===== config.mk =====
export PLATFORM = asap7
export DESIGN_NAME = pc_sequencer
export DESIGN_NICKNAME = d
export VERILOG_FILES = /design/src/rtl/pc_sequencer.sv
export SDC_FILE = /design/constraint.sdc
export NUM_CORES = 1
export LEC_CHECK = 0
export BUFFER_PORTS_ARGS = -buffer_cell BUFx2_ASAP7_75t_R
export CAP_MARGIN = 20
export CORE_MARGIN = 0.75
export CORE_UTILIZATION = 45
export CORNER = BC
export DETAILED_ROUTE_END_ITERATION = 10
export GPL_TIMING_DRIVEN = 0
export PLACE_DENSITY = 0.7
export SKIP_LAST_GASP = 1
export SYNTH_ARGS = -nofsm -noshare
export SYNTH_HDL_FRONTEND = slang
export SYNTH_SLANG_ARGS = --single-unit

===== constraint.sdc =====
# times in ps, capacitances in fF
create_clock -name clk -period 560 [get_ports clk]
set_clock_uncertainty 15 [all_clocks]
set_input_delay 56 -clock clk [delete_from_list [all_inputs] [get_ports clk]]
set_output_delay 56 -clock clk [all_outputs]
set_load 3 [all_outputs]

===== src/rtl/pc_sequencer.sv =====
// Fetch/execute PC sequencer: BOOT -> FETCH -> EXEC loop with next-PC select; ALIGN_CHECK_EN adds misaligned-target redirect.
// Latency: one cycle per state, so two cycles minimum per instruction (ack in first FETCH, exec_done in first EXEC).
// Backpressure: FETCH holds imem_req until imem_ack; EXEC holds instr_valid until exec_done; stray handshakes are ignored.
module pc_sequencer #(
  parameter logic [31:0] BASE    = 32'h0000_3000,
  parameter logic [31:0] EXC_VEC = 32'h0000_4180
) (
  input  logic        clk,
  input  logic        reset,
  output logic        imem_req,
  output logic [31:0] imem_addr,
  input  logic        imem_ack,
  input  logic [31:0] imem_rdata,
  output logic [31:0] instr,
  output logic        instr_valid,
  input  logic        exec_done,
  input  logic [1:0]  npc_sel,
  input  logic [15:0] imm16,
  input  logic [25:0] idx26,
  input  logic [31:0] jr_addr,
  output logic [31:0] pc,
  output logic [31:0] retired,
  output logic        misalign
);

  typedef enum logic [1:0] {
    BOOT  = 2'd0,
    FETCH = 2'd1,
    EXEC  = 2'd2
  } state_t;

  state_t      state, state_nxt;
  logic        fetch_fire;
  logic        exec_fire;
  logic [31:0] pc4;
  logic [31:0] br_off;
  logic [31:0] npc;
  logic [31:0] pc_load;

  always_ff @(posedge clk or negedge reset) begin
    if (!reset) state <= BOOT;
    else        state <= state_nxt;
  end

  // Handshakes only count in the state that owns them.
  always_comb begin
    state_nxt   = state;
    imem_req    = 1'b0;
    instr_valid = 1'b0;
    fetch_fire  = 1'b0;
    exec_fire   = 1'b0;
    case (state)
      BOOT: state_nxt = FETCH;
      FETCH: begin
        imem_req = 1'b1;
        if (imem_ack) begin
          fetch_fire = 1'b1;
          state_nxt  = EXEC;
        end
      end
      EXEC: begin
        instr_valid = 1'b1;
        if (exec_done) begin
          exec_fire = 1'b1;
          state_nxt = FETCH;
        end
      end
      default: state_nxt = BOOT;
    endcase
  end

  assign imem_addr = pc;
  assign pc4       = pc + 32'd4;
  assign br_off    = {{14{imm16[15]}}, imm16, 2'b00};

  always_comb begin
    npc = pc4;
    case (npc_sel)
      2'b00: npc = pc4;
      2'b01: npc = pc4 + br_off;
      2'b10: npc = {pc4[31:28], idx26, 2'b00};
      2'b11: npc = jr_addr;
      default: npc = pc4;
    endcase
  end

`ifdef ALIGN_CHECK_EN
  logic npc_misaligned;
  assign npc_misaligned = (npc[1:0] != 2'b00);
  assign pc_load        = npc_misaligned ? EXC_VEC : npc;

  always_ff @(posedge clk or negedge reset) begin
    if (!reset) misalign <= 1'b0;
    else        misalign <= exec_fire && npc_misaligned;
  end
`else
  // EXC_VEC has no effect in this build.
  logic unused_exc_vec;
  assign unused_exc_vec = ^EXC_VEC;
  assign pc_load        = npc;
  assign misalign       = 1'b0;
`endif

  always_ff @(posedge clk or negedge reset) begin
    if (!reset) begin
      pc      <= BASE;
      instr   <= '0;
      retired <= '0;
    end else begin
      if (fetch_fire) instr <= imem_rdata;
      if (exec_fire) begin
        pc      <= pc_load;
        retired <= retired + 32'd1;
      end
    end
  end

endmodule


## After elaboration in Yosys (flattened, before gate mapping)

Cells that the tools add are included.

- Bits in registers: 98
- Bits of input ports: 112
- Output and inout port bits: 131
- Word-level logic and storage cells: 27

- Add/subtract/negate cells: 3
- Eq/ne operators: 7
- Mux-type cells: 10
- Reductions and logical operators: 3

Operators with widths:

| cell | number |
|---|---|
| case mux 32 bit (4 select lines) | 1 |
| adder 32 x 1 -> 32 bit, second input constant | 1 |
| adder 32 x 3 -> 32 bit, second input constant | 1 |
| adder 32 bit | 1 |
| equality test 2 bit, second input constant | 3 |
| 2-to-1 mux 1 bit | 6 |
| case mux 2 bit (3 select lines) | 1 |
| equality test 2 x 1 -> 1 bit, second input constant | 2 |
| logical NOT 2 bit | 2 |
| 2-to-1 mux 2 bit | 2 |
| != test 2 bit, second input constant | 2 |
| AND reduction 2 bit | 1 |

## Longest topological paths before layout

Gate-level depths: netlist (run 1).

- Depth in word-level cells: 3
- Gate-level depth with buffers: 15
- Gate-level depth less buffers: 12

## Least setup slack after synthesis (run 1)

Ideal clock, no wire load.

- Path type: input to register
- Start point: input port exec_done
- End point: register retired[31]
- Library setup time: 15.4 ps
- Arrival: 402.2 ps
- Data required time: 529.6 ps
- Setup slack: 127.4 ps
- Stages on the path: 12
- Path buffers: 0
- Cell sequence: INVx1 -> OR3x1 -> OR5x1 -> OR5x1 -> OR4x1 -> OR4x1 -> OR4x1 -> OR4x1 -> OR3x1 -> OR3x1 -> OR3x1 -> XNOR2x1

- Cells in the longest elaborated chain, start to end: 2

RTL lines:

| item | RTL line | RTL |
|---|---|---|
| start, declared | 16 | `input logic exec_done,` |
| 2-to-1 mux 1 bit | 63 | `if (exec_done) begin` |
| 2-to-1 mux 1 bit | 52 | `case (state)` |
| end signal, assigned | 113 | `retired <= retired + 32'd1;` |
| end, declared | 22 | `output logic [31:0] retired,` |

No other way between the ends.
A chain may end at the register's enable or synchronous reset.

## Worst setup path after layout (run 1)

- Start point: register pc[3] (netlist: imem_addr[3])
- End point: register pc[31] (netlist: imem_addr[31])

- Cells in the longest elaborated chain, start to end: 3

RTL lines:

| item | RTL line | RTL |
|---|---|---|
| start, declared | 21 | `output logic [31:0] pc,` |
| start signal, assigned | 112 | `pc <= pc_load;` |
| adder 32 x 3 -> 32 bit * | 73 | `assign pc4 = pc + 32'd4;` |
| adder 32 bit | 80 | `2'b01: npc = pc4 + br_off;` |
| case mux 32 bit (4 select lines) * | 78 | `case (npc_sel)` |

Mark *: on every way between the ends. The rest lies on a longest branch, timed or not.

==> results of run 1 <==
[flip-flops by register name, summed over array words and instances (netlist names)]
name,flops
state,2
retired,32
instr,32
imem_addr,32
[cell type report]
| type | instances | area [um^2] |
|---|---|---|
| well taps | 120 | 3.50 |
| fillers | 1500 | 114 |
| multi-input cells | 661 | 72.9 |
| inverters | 121 | 5.29 |
| flip-flops and latches | 98 | 37.1 |
| tie cells | 99 | 4.33 |
| clock buffers | 10 | 0.991 |
| clock inverters | 6 | 1.11 |
| repair buffers | 271 | 20.3 |
| plain buffers | 84 | 6.12 |
[cell usage in the layout, fill, tap and decap left out, types with 4 or more instances in the layout]
cell         count
AND2x2          61
AND3x1          29
AND4x1          11
AO21x1         116
AO221x1         28
AO32x1           7
AOI21x1          7
BUFx2          354
BUFx4            9
DFFASRHQNx1     98
INVx1          121
INVx5            4
MAJx2            4
NAND2x1         26
NOR2x1          53
NOR3x1           5
OA211x2         24
OA21x2          53
OA22x2           4
OAI21x1         17
OR2x2           20
OR3x1           34
OR4x1           27
OR5x1            6
TIEHIx1         98
XNOR2x2        101
XOR2x2           8
[where the power goes]
| part | internal (mW) | switching (mW) |
|---|---|---|
| sequential | 0.394 | 0.0946 |
| clock | 0.0517 | 0.107 |
| combinational | 0.746 | 0.697 |
[worst max-delay path: cells and delay by family (launching register included)]
family	cells	cell delay [ps]
AND/OR/NAND/NOR	6	202
flip-flops	1	62
AO/OA/AOI/OAI	4	57
buffers and inverters	2	55
XOR/XNOR	2	43
[metal layers]
| layer | track usage, % | routed length, um |
|---|---|---|
| M2 | 27.6 | 1190 |
| M3 | 23.3 | 1470 |
| M4 | 3.11 | 351 |
| M5 | 2.61 | 104 |
| M6 | 0 | 0 |
| M7 | 0 | 0 |
[through the flow]
stage               worst slack, ps  area, um^2  power, mW
finish                          106         152       2.09
global route                   97.8         152       2.16
CTS                             109         151       2.09
detailed placement             96.6         147       1.93
global placement               98.0         147       1.92
floorplan                       127         126       1.64
[final timing paths]
check / cells past startpoint / from / end / slack, ps
min in group asynchronous: 2 / reset / retired[31]$_DFFE_PN0P_ / 10
worst max register to register: 14 / imem_addr[3]$_DFFE_PN0P_ / imem_addr[31]$_DFFE_PN0P_ / 106
worst min register to register: 2 / retired[31]$_DFFE_PN0P_ / retired[31]$_DFFE_PN0P_ / 27
worst min-delay path: 3 / imem_ack / state[0]$_DFFE_PN0P_ / 9
worst max-delay path: 14 / imem_addr[3]$_DFFE_PN0P_ / imem_addr[31]$_DFFE_PN0P_ / 106
max in group asynchronous: 3 / reset / imem_addr[13]$_DFFE_PN1P_ / 439
[kinds of logic after synthesis]
family	after synthesis	share of synthesized area [%]
fa+ha+maj	4	0.432
flops	98	30.6
buf+inv	205	9.39
xor+xnor	110	14.5
compound gates	271	24.1
simple gates	276	21.0
other cells	2	0.0720
==> key figures, run 1 <==
Outcome
  • Status: complete, no violations

Layout
  • Finished Layout Cells: 1470
  • Fin util: 57.0%
  • Layout Nets: 1457
  • Ant diodes: 0
  • Fraction of layout cells with a size suffix above 1: 48.4%
  • Synth-to-layout area growth: 24.8%

Logic synthesis
  • Post-synth cell types: 38
  • Post-synth ARST share: 100%
  • Ys Warns: 1
  • Most numerous cell in the Yosys netlist: INVx1
  • Sequential element share of the synthesized area: 30.6%
  • Yosys top cell by area: DFFASRHQNx1
  • #FFs+latches synth: 98
  • Synth area leaders: DFFASRHQNx1 (31%), XNOR2x2 (13%), AO21x1 (8.3%)
  • Avg Inst Size Synth: 0.126 um^2
  • Most used DFF post-synth: DFFASRHQNx1
  • Synthesized instance count: 966
  • Mapped cell area: 122 um^2
  • Synth top area share: 30.6%
  • Synth top cells by count: INVx1 (121), AO21x1 (116), XNOR2x2 (101)

Clocking
  • Root Driver: BUFx4
  • H-tree depth: 3
  • Num CTS Buffers: 9
  • Resized cells post-CTS: 0
  • Clk sink count: 98
  • CTS Hold Buffers Added: 30
  • Post-CTS Setup Repair Bufs: 0
  • Maximum clock insertion buffer count: 2
  • Worst-skew pair later-pin latency: 53 ps
  • Clock transition at path regs: 23 ps
  • CTS tree: built

Detailed routing
  • WL per Instance: 2.12 um
  • ANT nets after route: 0
  • Final WL: 3120 um
  • DR pass1 iterations: 4
  • Iteration-0 DRC Markers: 287
  • Via count: 10436
  • Via density per instance: 7.10
  • DR DRC count: 0

Floorplan
  • Core Region: 266 um^2
  • Die area: 322 um^2
  • # IOs: 243
  • Cell Rows: 60
  • DIE WIDTH: 17.9 um
  • Initial Util: 45.7%
  • Die height: 17.9 um

Critical path
  • CP required: 584 ps
  • Crit path launch type: flop
  • CP most frequent cell: OR4x1
  • Slowest Stage Delay on Critical Path: 62 ps
  • Crit end category: flop
  • Slowest CP cell: DFFASRHQNx1
  • Worst Path Arrival: 478 ps
  • WS Path Type: reg2reg
  • CP max FO: 10
  • Worst path cell trace: OR4x1 > BUFx2 > OR3x1 > BUFx2 > OR4x1 > OR4x1 > OR3x1 > XNOR2x2 > AND4x1 > AO21x1 > OAI21x1 > OA21x2 > XNOR2x2 > AO21x1

Placement
  • Placed cell count: 1421
  • DPL Wire Length: 2440 um
  • Final Wtd Congestion: 0.570
  • Port Buf Inserts: 236

STA
  • Hold Slack: 9.17 ps
  • FMAX: 2200 MHz
  • Setup-failing EPs final: 0
  • Slew headroom: 68.2%
  • Fin crit period: 454 ps
  • RSZ-0062 raised after global routing: no
  • Final Hold Violating Endpoints: 0
  • Setup_tns: 0 ps
  • Actual slew at the worst max-slew pin: 102 ps
  • Pins over their slew limit: 0
  • Crit share post-route: 81.0%

Global routing
  • Largest net degree at the start of global routing: 42
  • GRT Total Usage: 11.6%
  • First-pass GRT wire length: 4820 um
  • Aggregate global routing overflow: 0
  • Vias in the first global route: 9617

Pwr
  • Power Density: 13800 nW/um^2
  • Peak supply drop: 6.44 mV
  • Leak: 84.8 nW

Hold path
  • Hold/Removal Path Class: in2reg

Run
  • Max capacitance violation total: 0
Power figures use the tool's default switching activity.
==> run 2: changes to the inputs <==
--- a/config.mk
+++ b/config.mk
@@ -12,7 +12,7 @@
 export CORNER = BC
 export DETAILED_ROUTE_END_ITERATION = 10
 export GPL_TIMING_DRIVEN = 0
-export PLACE_DENSITY = 0.7
+export PLACE_DENSITY = 0.73
 export SKIP_LAST_GASP = 1
 export SYNTH_ARGS = -nofsm -noshare
 export SYNTH_HDL_FRONTEND = slang
==> constraint.sdc (replaced) <==
# times in ps, capacitances in fF
create_clock -name clk -period 370 [get_ports clk]
set_clock_uncertainty 15 [all_clocks]
set_input_delay 37 -clock clk [delete_from_list [all_inputs] [get_ports clk]]
set_output_delay 37 -clock clk [all_outputs]
set_load 3 [all_outputs]
==> run 2 against run 1 <==
  * The run now ends with setup timing unresolved
  * Clock-buffer cell count is the same
  * Worst hold slack worse by 9.2 ps
  * First-iteration DRC count rose by 14%
  * Via count up 7.0%
  * Register-to-register slack lost 130 ps
  * Total power is 62% higher
  * Final cell count increased by 7.8%
  * Die area did not move
  * Utilization is 4.3 points higher
  * Critical endpoint unchanged
==> key figures, run 2 (synthesis gave the netlist of run 1 again) <==
Clocking
  • Num CTS Buffers: 9 (unchanged)
  • CTS tree: built
  • Worst-skew pair later-pin latency: 52 ps (about the same)
  • Root Driver: BUFx4
  • Clock transition at path regs: 26 ps (+3 ps)
  • Maximum clock insertion buffer count: 2 (unchanged)
  • Clk sink count: 98 (unchanged)
  • H-tree depth: 3 (unchanged)

Critical path
  • Crit end category: flop
  • Worst Path Arrival: 421 ps (-56 ps)
  • R2R Path Start: imem_addr[4]$_DFFE_PN0P_
  • CP max FO: 6 (-4)
  • WS Path Type: reg2reg
  • Crit path launch type: flop
  • R2r setup slk: -28 ps (-134 ps)
  • Path depth of the worst reg2reg path: 14 (unchanged)
  • Slowest CP cell: DFFASRHQNx1
  • CP Capture Point: imem_addr[31]$_DFFE_PN0P_
  • CP required: 393 ps (-191 ps)
  • Reg2reg end: imem_addr[31]$_DFFE_PN0P_
  • Slowest Stage Delay on Critical Path: 49 ps (-13 ps)
  • Worst path cell trace: OR4x1 > BUFx6f > OR3x2 > BUFx6f > OR4x2 > OR4x1 > OR3x2 > XNOR2x2 > AND4x1 > AO21x1 > OAI21x1 > OA21x2 > XNOR2x2 > AO21x1
  • Critical path origin: imem_addr[4]$_DFFE_PN0P_

Global routing
  • M4 GRT Util: 2.82% (-0.29 points)
  • Vias in the first global route: 10345 (+7.6%)
  • GRT M3 Usage: 26.2% (+2.9 points)
  • M2 GRT Util: 29.3% (+1.7 points)
  • GRT Total Usage: 12.5% (+0.91 points)
  • Largest net degree at the start of global routing: 43 (+2.4%)
  • Busiest layer in global routing: M2
  • First-pass GRT wire length: 5190 um (+7.6%)
  • Aggregate global routing overflow: 0 (unchanged)

Pwr
  • Leak: 97.0 nW (+14%)
  • Power Density: 20800 nW/um^2 (+51%)
  • Peak supply drop: 9.05 mV (+41%)
  • Total chip power: 3.39 mW (+62%)

Outcome
  • Failing checks: setup timing
  • Status: complete, but fails checks

STA
  • Crit share post-route: 108% (+27 points)
  • Slew headroom: 58.7% (-9.5 points)
  • FMAX: 2510 MHz (+14%)
  • Actual slew at the worst max-slew pin: 132 ps (+30.6 ps)
  • Fin crit period: 398 ps (-55.8 ps)
  • Setup WS post-layout: -28.1 ps (-134 ps)
  • Pins over their slew limit: 0 (unchanged)
  • Setup-failing EPs final: 15 (+15)
  • Final Hold Violating Endpoints: 0 (unchanged)
  • RSZ-0062 raised after global routing: yes

Detailed routing
  • Iteration-0 DRC Markers: 328 (+14%)
  • ANT nets after route: 0 (unchanged)
  • Via density per instance: 7.05 (-0.74%)
  • WL per Instance: 2.15 um (+1.5%)
  • M4 wire length: 429 um (+22%)
  • Via count: 11169 (+7.0%)
  • M3 wire length: 1680 um (+14%)
  • DR DRC count: 0 (unchanged)
  • DR pass1 iterations: 4 (unchanged)
  • Final WL: 3420 um (+9.4%)
  • Post-route M2 wirelength: 1200 um (+0.67%)

Layout
  • Design area: 163 um^2 (+7.5%)
  • Fraction of layout cells with a size suffix above 1: 53.9% (+5.4 points)
  • Finished Layout Cells: 1585 (+7.8%)
  • Synth-to-layout area growth: 34.1%
  • Commonest non-fill, non-tap cell in the layout: BUFx2
  • Layout Nets: 1572 (+7.9%)
  • Ant diodes: 0 (unchanged)
  • Commonest non-fill, non-tap cells in the layout: BUFx2 (382), INVx1 (121), AO21x1 (114)

Placement
  • Placed cell count: 1421 (unchanged)
  • Placement-stage worst setup slack: -75.9 ps (-172 ps)
  • Placed cell areas: 147 um^2 (+0.14%)
  • DPL Wire Length: 2500 um (+2.3%)
  • Final Wtd Congestion: 0.578 (+1.5%)
  • Port Buf Inserts: 236 (unchanged)

Floorplan
  • Die area: 322 um^2 (unchanged)
  • Die height: 17.9 um (unchanged)
  • Cell Rows: 60 (unchanged)
  • DIE WIDTH: 17.9 um (unchanged)
  • Core Region: 266 um^2 (unchanged)
  • Initial Util: 45.7% (unchanged)
  • # IOs: 243 (unchanged)

Hold path
  • Hold/Removal Path Class: in2async

Run
  • Max capacitance violation total: 0 (unchanged)
[run 2: power by group]
group	internal (mW)	leakage (nW)	switching [mW]	total (mW)
clock network	0.0864	1.37	0.162	0.249
registers	0.597	11.5	0.131	0.728
logic	1.28	84.1	1.13	2.41
[run 2: through the flow]
| stage | hold WS, ps | TNS, ps | utilization (%) |
|---|---|---|---|
| 3_5_place_dp | 27.7 | -718 | 55.4 |
| 3_3_place_gp | 27.1 | -684 | 55.2 |
| 4_1_cts | 1.35 | -212 | 60.3 |
| 6_report | 0.0115 | -231 | 61.3 |
| 5_1_grt | 0.930 | -353 | 61.3 |
| 2_1_floorplan | -3.79 | -294 | - |
[run 2: worst min-delay path by stage]
stage,end,slack [ps],cells after the start
detailed placement,retired[31]$_DFFE_PN0P_,28,2
global route,imem_addr[27]$_DFFE_PN0P_,0.9,3
global placement,retired[31]$_DFFE_PN0P_,27,2
finish,retired[22]$_DFFE_PN0P_,0.01,2
floorplan,imem_addr[12]$_DFFE_PN1P_,-4,0
CTS,imem_addr[27]$_DFFE_PN0P_,1,3
[run 2: area by class of cell]
type | count | area, um^2
Sequential cell | 98 | 37.1
Tap cell | 120 | 3.50
Inverter | 121 | 5.29
Timing Repair Buffer | 390 | 30.3
Tie cell | 99 | 4.33
Multi-Input combinational cell | 661 | 74.0
Clock buffer | 10 | 1.09
Clock inverter | 6 | 1.08
Buffer | 80 | 6.28
Fill cell | 1435 | 103
[run 2: critical path: cells and delay by family (launching register included)]
family / cells / cell delay [ps]
AOI/OAI and AO/OA: 4 / 56
xor gates and xnor gates: 2 / 42
buffers and inverters: 2 / 33
DFF: 1 / 49
and+or+nand+nor: 6 / 185
[run 2: routing by layer]
layer	up-vias	part of all wire, %
M1	4146	-
M2	6034	35
M3	857	49
M4	132	13
M5	0	3.1
M6	0	0
M7	-	0
[run 2: timing repair]
item | 4_1_cts | 5_1_grt
hold buffers | 73 | 0
cloned | 0 | 0
setup buffers | 52 | 30
endpoints found under the setup margin | 22 | 20
endpoints found under the hold margin | 70 | 0
pin swaps | 46 | 41
gates resized for setup | 24 | 13
==> run 3: changes to the inputs <==
--- a/config.mk
+++ b/config.mk
@@ -5,15 +5,17 @@
 export SDC_FILE = /design/constraint.sdc
 export NUM_CORES = 1
 export LEC_CHECK = 0
+export ABC_AREA = 1
 export BUFFER_PORTS_ARGS = -buffer_cell BUFx2_ASAP7_75t_R
 export CAP_MARGIN = 20
 export CORE_MARGIN = 0.75
 export CORE_UTILIZATION = 45
 export CORNER = BC
 export DETAILED_ROUTE_END_ITERATION = 10
-export GPL_TIMING_DRIVEN = 0
-export PLACE_DENSITY = 0.73
+export GPL_TIMING_DRIVEN = 1
+export PLACE_DENSITY = 0.72
 export SKIP_LAST_GASP = 1
+export SLEW_MARGIN = 10
 export SYNTH_ARGS = -nofsm -noshare
 export SYNTH_HDL_FRONTEND = slang
 export SYNTH_SLANG_ARGS = --single-unit
==> run 3 against run 2 <==
  * The flow now finishes without violations
  * Clock power shrank 5%
  * Global-route usage down 0.88 points
  * Die area is 10% higher
  * Via count grew 0.52%
  * Register-to-register slack improved by 32 ps
  * Synthesized area rose by 11%
  * First-iteration DRC count decreased by 41%
  * Critical path type unchanged
  * Critical endpoint is now imem_addr[30]$_DFFE_PN0P_
  * Largest power group unchanged
==> key figures, run 3 <==
Pwr
  • Leak: 89.2 nW (-8.0%)
  • Peak supply drop: 5.76 mV (-36%)
  • Total chip power: 3.40 mW (+0.27%)
  • Power Density: 20500 nW/um^2 (-1.6%)

Critical path
  • R2r setup slk: 4 ps (+32 ps)
  • CP required: 394 ps (about the same)
  • Path depth of the worst reg2reg path: 16 (+2)
  • Worst Path Arrival: 390 ps (-32 ps)
  • Crit path launch type: flop
  • Slowest CP cell: DFFASRHQNx1
  • CP most frequent cell: NOR2x1
  • Reg2reg end: imem_addr[30]$_DFFE_PN0P_
  • Slowest Stage Delay on Critical Path: 55 ps (+6 ps)
  • Crit end category: flop
  • R2R Path Start: imem_addr[4]$_DFFE_PN0P_
  • Worst path cell trace: NOR2x2 > NAND2x2 > NOR3x1 > XOR2x2 > XNOR2x2 > NOR2x1 > INVx1 > NOR2x1 > INVx1 > OAI21x1 > NAND2x1 > NOR2x1 > NOR2x1 > NOR2x1 > OAI21x1 > AOI21x1
  • CP max FO: 7 (+1)
  • Critical path origin: imem_addr[4]$_DFFE_PN0P_
  • WS Path Type: reg2reg

STA
  • FMAX: 2730 MHz (+8.7%)
  • Fin crit period: 366 ps (-32.0 ps)
  • Setup WS post-layout: 3.90 ps (+32.0 ps)
  • Actual slew at the worst max-slew pin: 182 ps (+50.2 ps)
  • Slew headroom: 43.0% (-16 points)
  • RSZ-0062 raised after global routing: yes
  • Final Hold Violating Endpoints: 0 (unchanged)
  • Setup-failing EPs final: 0 (-15)
  • Pins over their slew limit: 0 (unchanged)
  • Crit share post-route: 98.9% (-8.6 points)

Global routing
  • GRT Total Usage: 11.6% (-0.88 points)
  • First-pass GRT wire length: 5330 um (+2.7%)
  • Vias in the first global route: 10428 (+0.80%)
  • Largest net degree at the start of global routing: 39 (-9.3%)
  • Aggregate global routing overflow: 0 (unchanged)

Placement
  • Placed cell count: 1529 (+7.6%)
  • Final Wtd Congestion: 0.578 (-0.12%)
  • Port Buf Inserts: 241 (+2.1%)
  • Placement-stage worst setup slack: 0.580 ps (+76.5 ps)
  • Placed cell areas: 157 um^2 (+6.3%)
  • DPL Wire Length: 2720 um (+8.9%)

Logic synthesis
  • Synth top area share: 27.5% (-3.1 points)
  • Sequential element share of the synthesized area: 27.5% (-3.1 points)
  • Post-synth cell types: 46 (+21%)
  • Avg Inst Size Synth: 0.121 um^2 (-3.8%)
  • Synth area leaders: DFFASRHQNx1 (27%), NAND2x1 (7.1%), NOR2x1 (7.1%)
  • Synthesized instance count: 1116 (+16%)
  • #FFs+latches synth: 98 (unchanged)
  • Most numerous cell in the Yosys netlist: INVx1
  • Ys Warns: 1 (unchanged)
  • Post-synth ARST share: 100% (unchanged)
  • Most used DFF post-synth: DFFASRHQNx1
  • Mapped cell area: 135 um^2 (+11%)
  • Synth top cells by count: INVx1 (194), NAND2x1 (110), NOR2x1 (110)
  • Yosys top cell by area: DFFASRHQNx1

Layout
  • Ant diodes: 0 (unchanged)
  • Synth-to-layout area growth: 23.0%
  • Commonest non-fill, non-tap cells in the layout: BUFx2 (327), INVx1 (194), NOR2x1 (109)
  • Commonest non-fill, non-tap cell in the layout: BUFx2
  • # fillers: 1551 (+8.1%)
  • Fraction of layout cells with a size suffix above 1: 36.9% (-17 points)
  • Finished Layout Cells: 1639 (+3.4%)
  • Design area: 166 um^2 (+1.9%)
  • Layout Nets: 1621 (+3.1%)

Floorplan
  • Initial Util: 46.0% (+0.25 points)
  • # IOs: 243 (unchanged)
  • Core Region: 294 um^2 (+11%)
  • Cell Rows: 63 (+5.0%)
  • DIE WIDTH: 18.8 um (+5.0%)
  • Die height: 18.8 um (+5.0%)
  • Die area: 354 um^2 (+10%)

Hold path
  • Cells on Worst Hold Path: 4
  • Hold Path Origin: jr_addr[24]
  • Hold/Removal Path Class: in2reg
  • Hold EP: imem_addr[24]$_DFFE_PN0P_

Clocking
  • Clock transition at path regs: 24 ps (-2 ps)
  • Maximum clock insertion buffer count: 2 (unchanged)
  • Num CTS Buffers: 9 (unchanged)
  • CTS tree: built
  • Worst-skew pair later-pin latency: 53 ps (about the same)
  • H-tree depth: 3 (unchanged)
  • Clk sink count: 98 (unchanged)
  • Root Driver: BUFx4

Detailed routing
  • DR DRC count: 0 (unchanged)
  • Via density per instance: 6.85 (-2.8%)
  • M3 wire length: 1700 um (+1.0%)
  • Via count: 11227 (+0.52%)
  • Post-route M2 wirelength: 1200 um (-0.33%)
  • WL per Instance: 2.09 um (-3.1%)
  • Final WL: 3420 um (+0.20%)
  • M4 wire length: 415 um (-3.3%)
  • Iteration-0 DRC Markers: 195 (-41%)
  • DR pass1 iterations: 4 (unchanged)
  • ANT nets after route: 0 (unchanged)

Outcome
  • Status: complete, no violations

Run
  • Max capacitance violation total: 0 (unchanged)
## run 3: changes by cell type after synthesis, sizes merged, moves of 41 or more
cell	delta
NAND2	+106
XNOR2	-99
INV	+83
NOR2	+81
AOI21	+66
XOR2	+53
AO21	-43
OAI21	+41
## run 3: worst max-delay path, delay by kind of cell (launching register included)
kind	cells	cell delay (ps)
xor+xnor	2	66
compound gates	3	35
simple gates	9	154
buf+inv	2	23
flops	1	55
## run 3: cell families (layout without fill, tap and decap cells)
group | count (synthesis) | count (layout) | synth area share [%]
AND/OR/NAND/NOR | 405 | 405 | 30.7
AO/OA/AOI/OAI | 271 | 271 | 22.9
buffers and inverters | 271 | 571 | 10.7
flip-flops | 98 | 98 | 27.5
XOR/XNOR | 64 | 64 | 7.62
adder cells (fa/ha/maj) | 5 | 5 | 0.486
other | 2 | 99 | 0.0648
## run 3: layout make-up
type	count	area (um^2)	area share [%]
Tap cell	126	3.67	2.21
Tie cell	99	4.33	2.61
Clock inverter	6	1.33	0.798
Timing Repair Buffer	352	26.1	15.7
Sequential cell	98	37.1	22.4
Inverter	204	9.10	5.48
Clock buffer	9	0.919	0.553
Multi-Input combinational cell	745	83.5	50.3
## run 3: stage by stage
step	hold slack [ps]	utilization [%]	TNS, ps
after CTS	0.0282	56.0	0
after global placement	28.4	53.3	0
after detailed placement	29.4	53.3	0
after global routing	0.0802	56.5	-4.69
final	1.91	56.5	0
after floorplan	-3.79	-	0
## run 3: worst max-delay path by stage
| stage | cells past startpoint | slack (ps) | to |
|---|---|---|---|
| after global placement | 18 | 5 | imem_addr[30]$_DFFE_PN0P_ |
| after floorplan | 18 | 16 | imem_addr[30]$_DFFE_PN0P_ |
| after global routing | 16 | -3 | imem_addr[30]$_DFFE_PN0P_ |
| final | 16 | 4 | imem_addr[30]$_DFFE_PN0P_ |
| after CTS | 17 | 2 | imem_addr[30]$_DFFE_PN0P_ |
| after detailed placement | 18 | 0.6 | imem_addr[30]$_DFFE_PN0P_ |
## run 3: what timing repair did
item / 4_1_cts / 5_1_grt
resized for setup: 0 / 3
pin swaps: 1 / 2
setup buffers: 2 / 7
hold endpoints to repair: 78 / 9
endpoints found under the setup margin: 2 / 11
hold buffers: 77 / 9
## run 3: layer usage
metal / part of all wire [%] / GRT usage, % / vias to the layer above
M5: 3.3 / 2.68 / 0
M6: 0 / 0 / 0
M1: - / - / 4241
M3: 50 / 23.9 / 831
M2: 35 / 26.4 / 5991
M4: 12 / 3.59 / 164
M7: 0 / 0 / -
## run 3: where the power goes
part           switching, mW  internal (mW)
registers              0.121          0.574
clock network          0.161         0.0754
logic                   1.51          0.957
total                   1.79           1.61
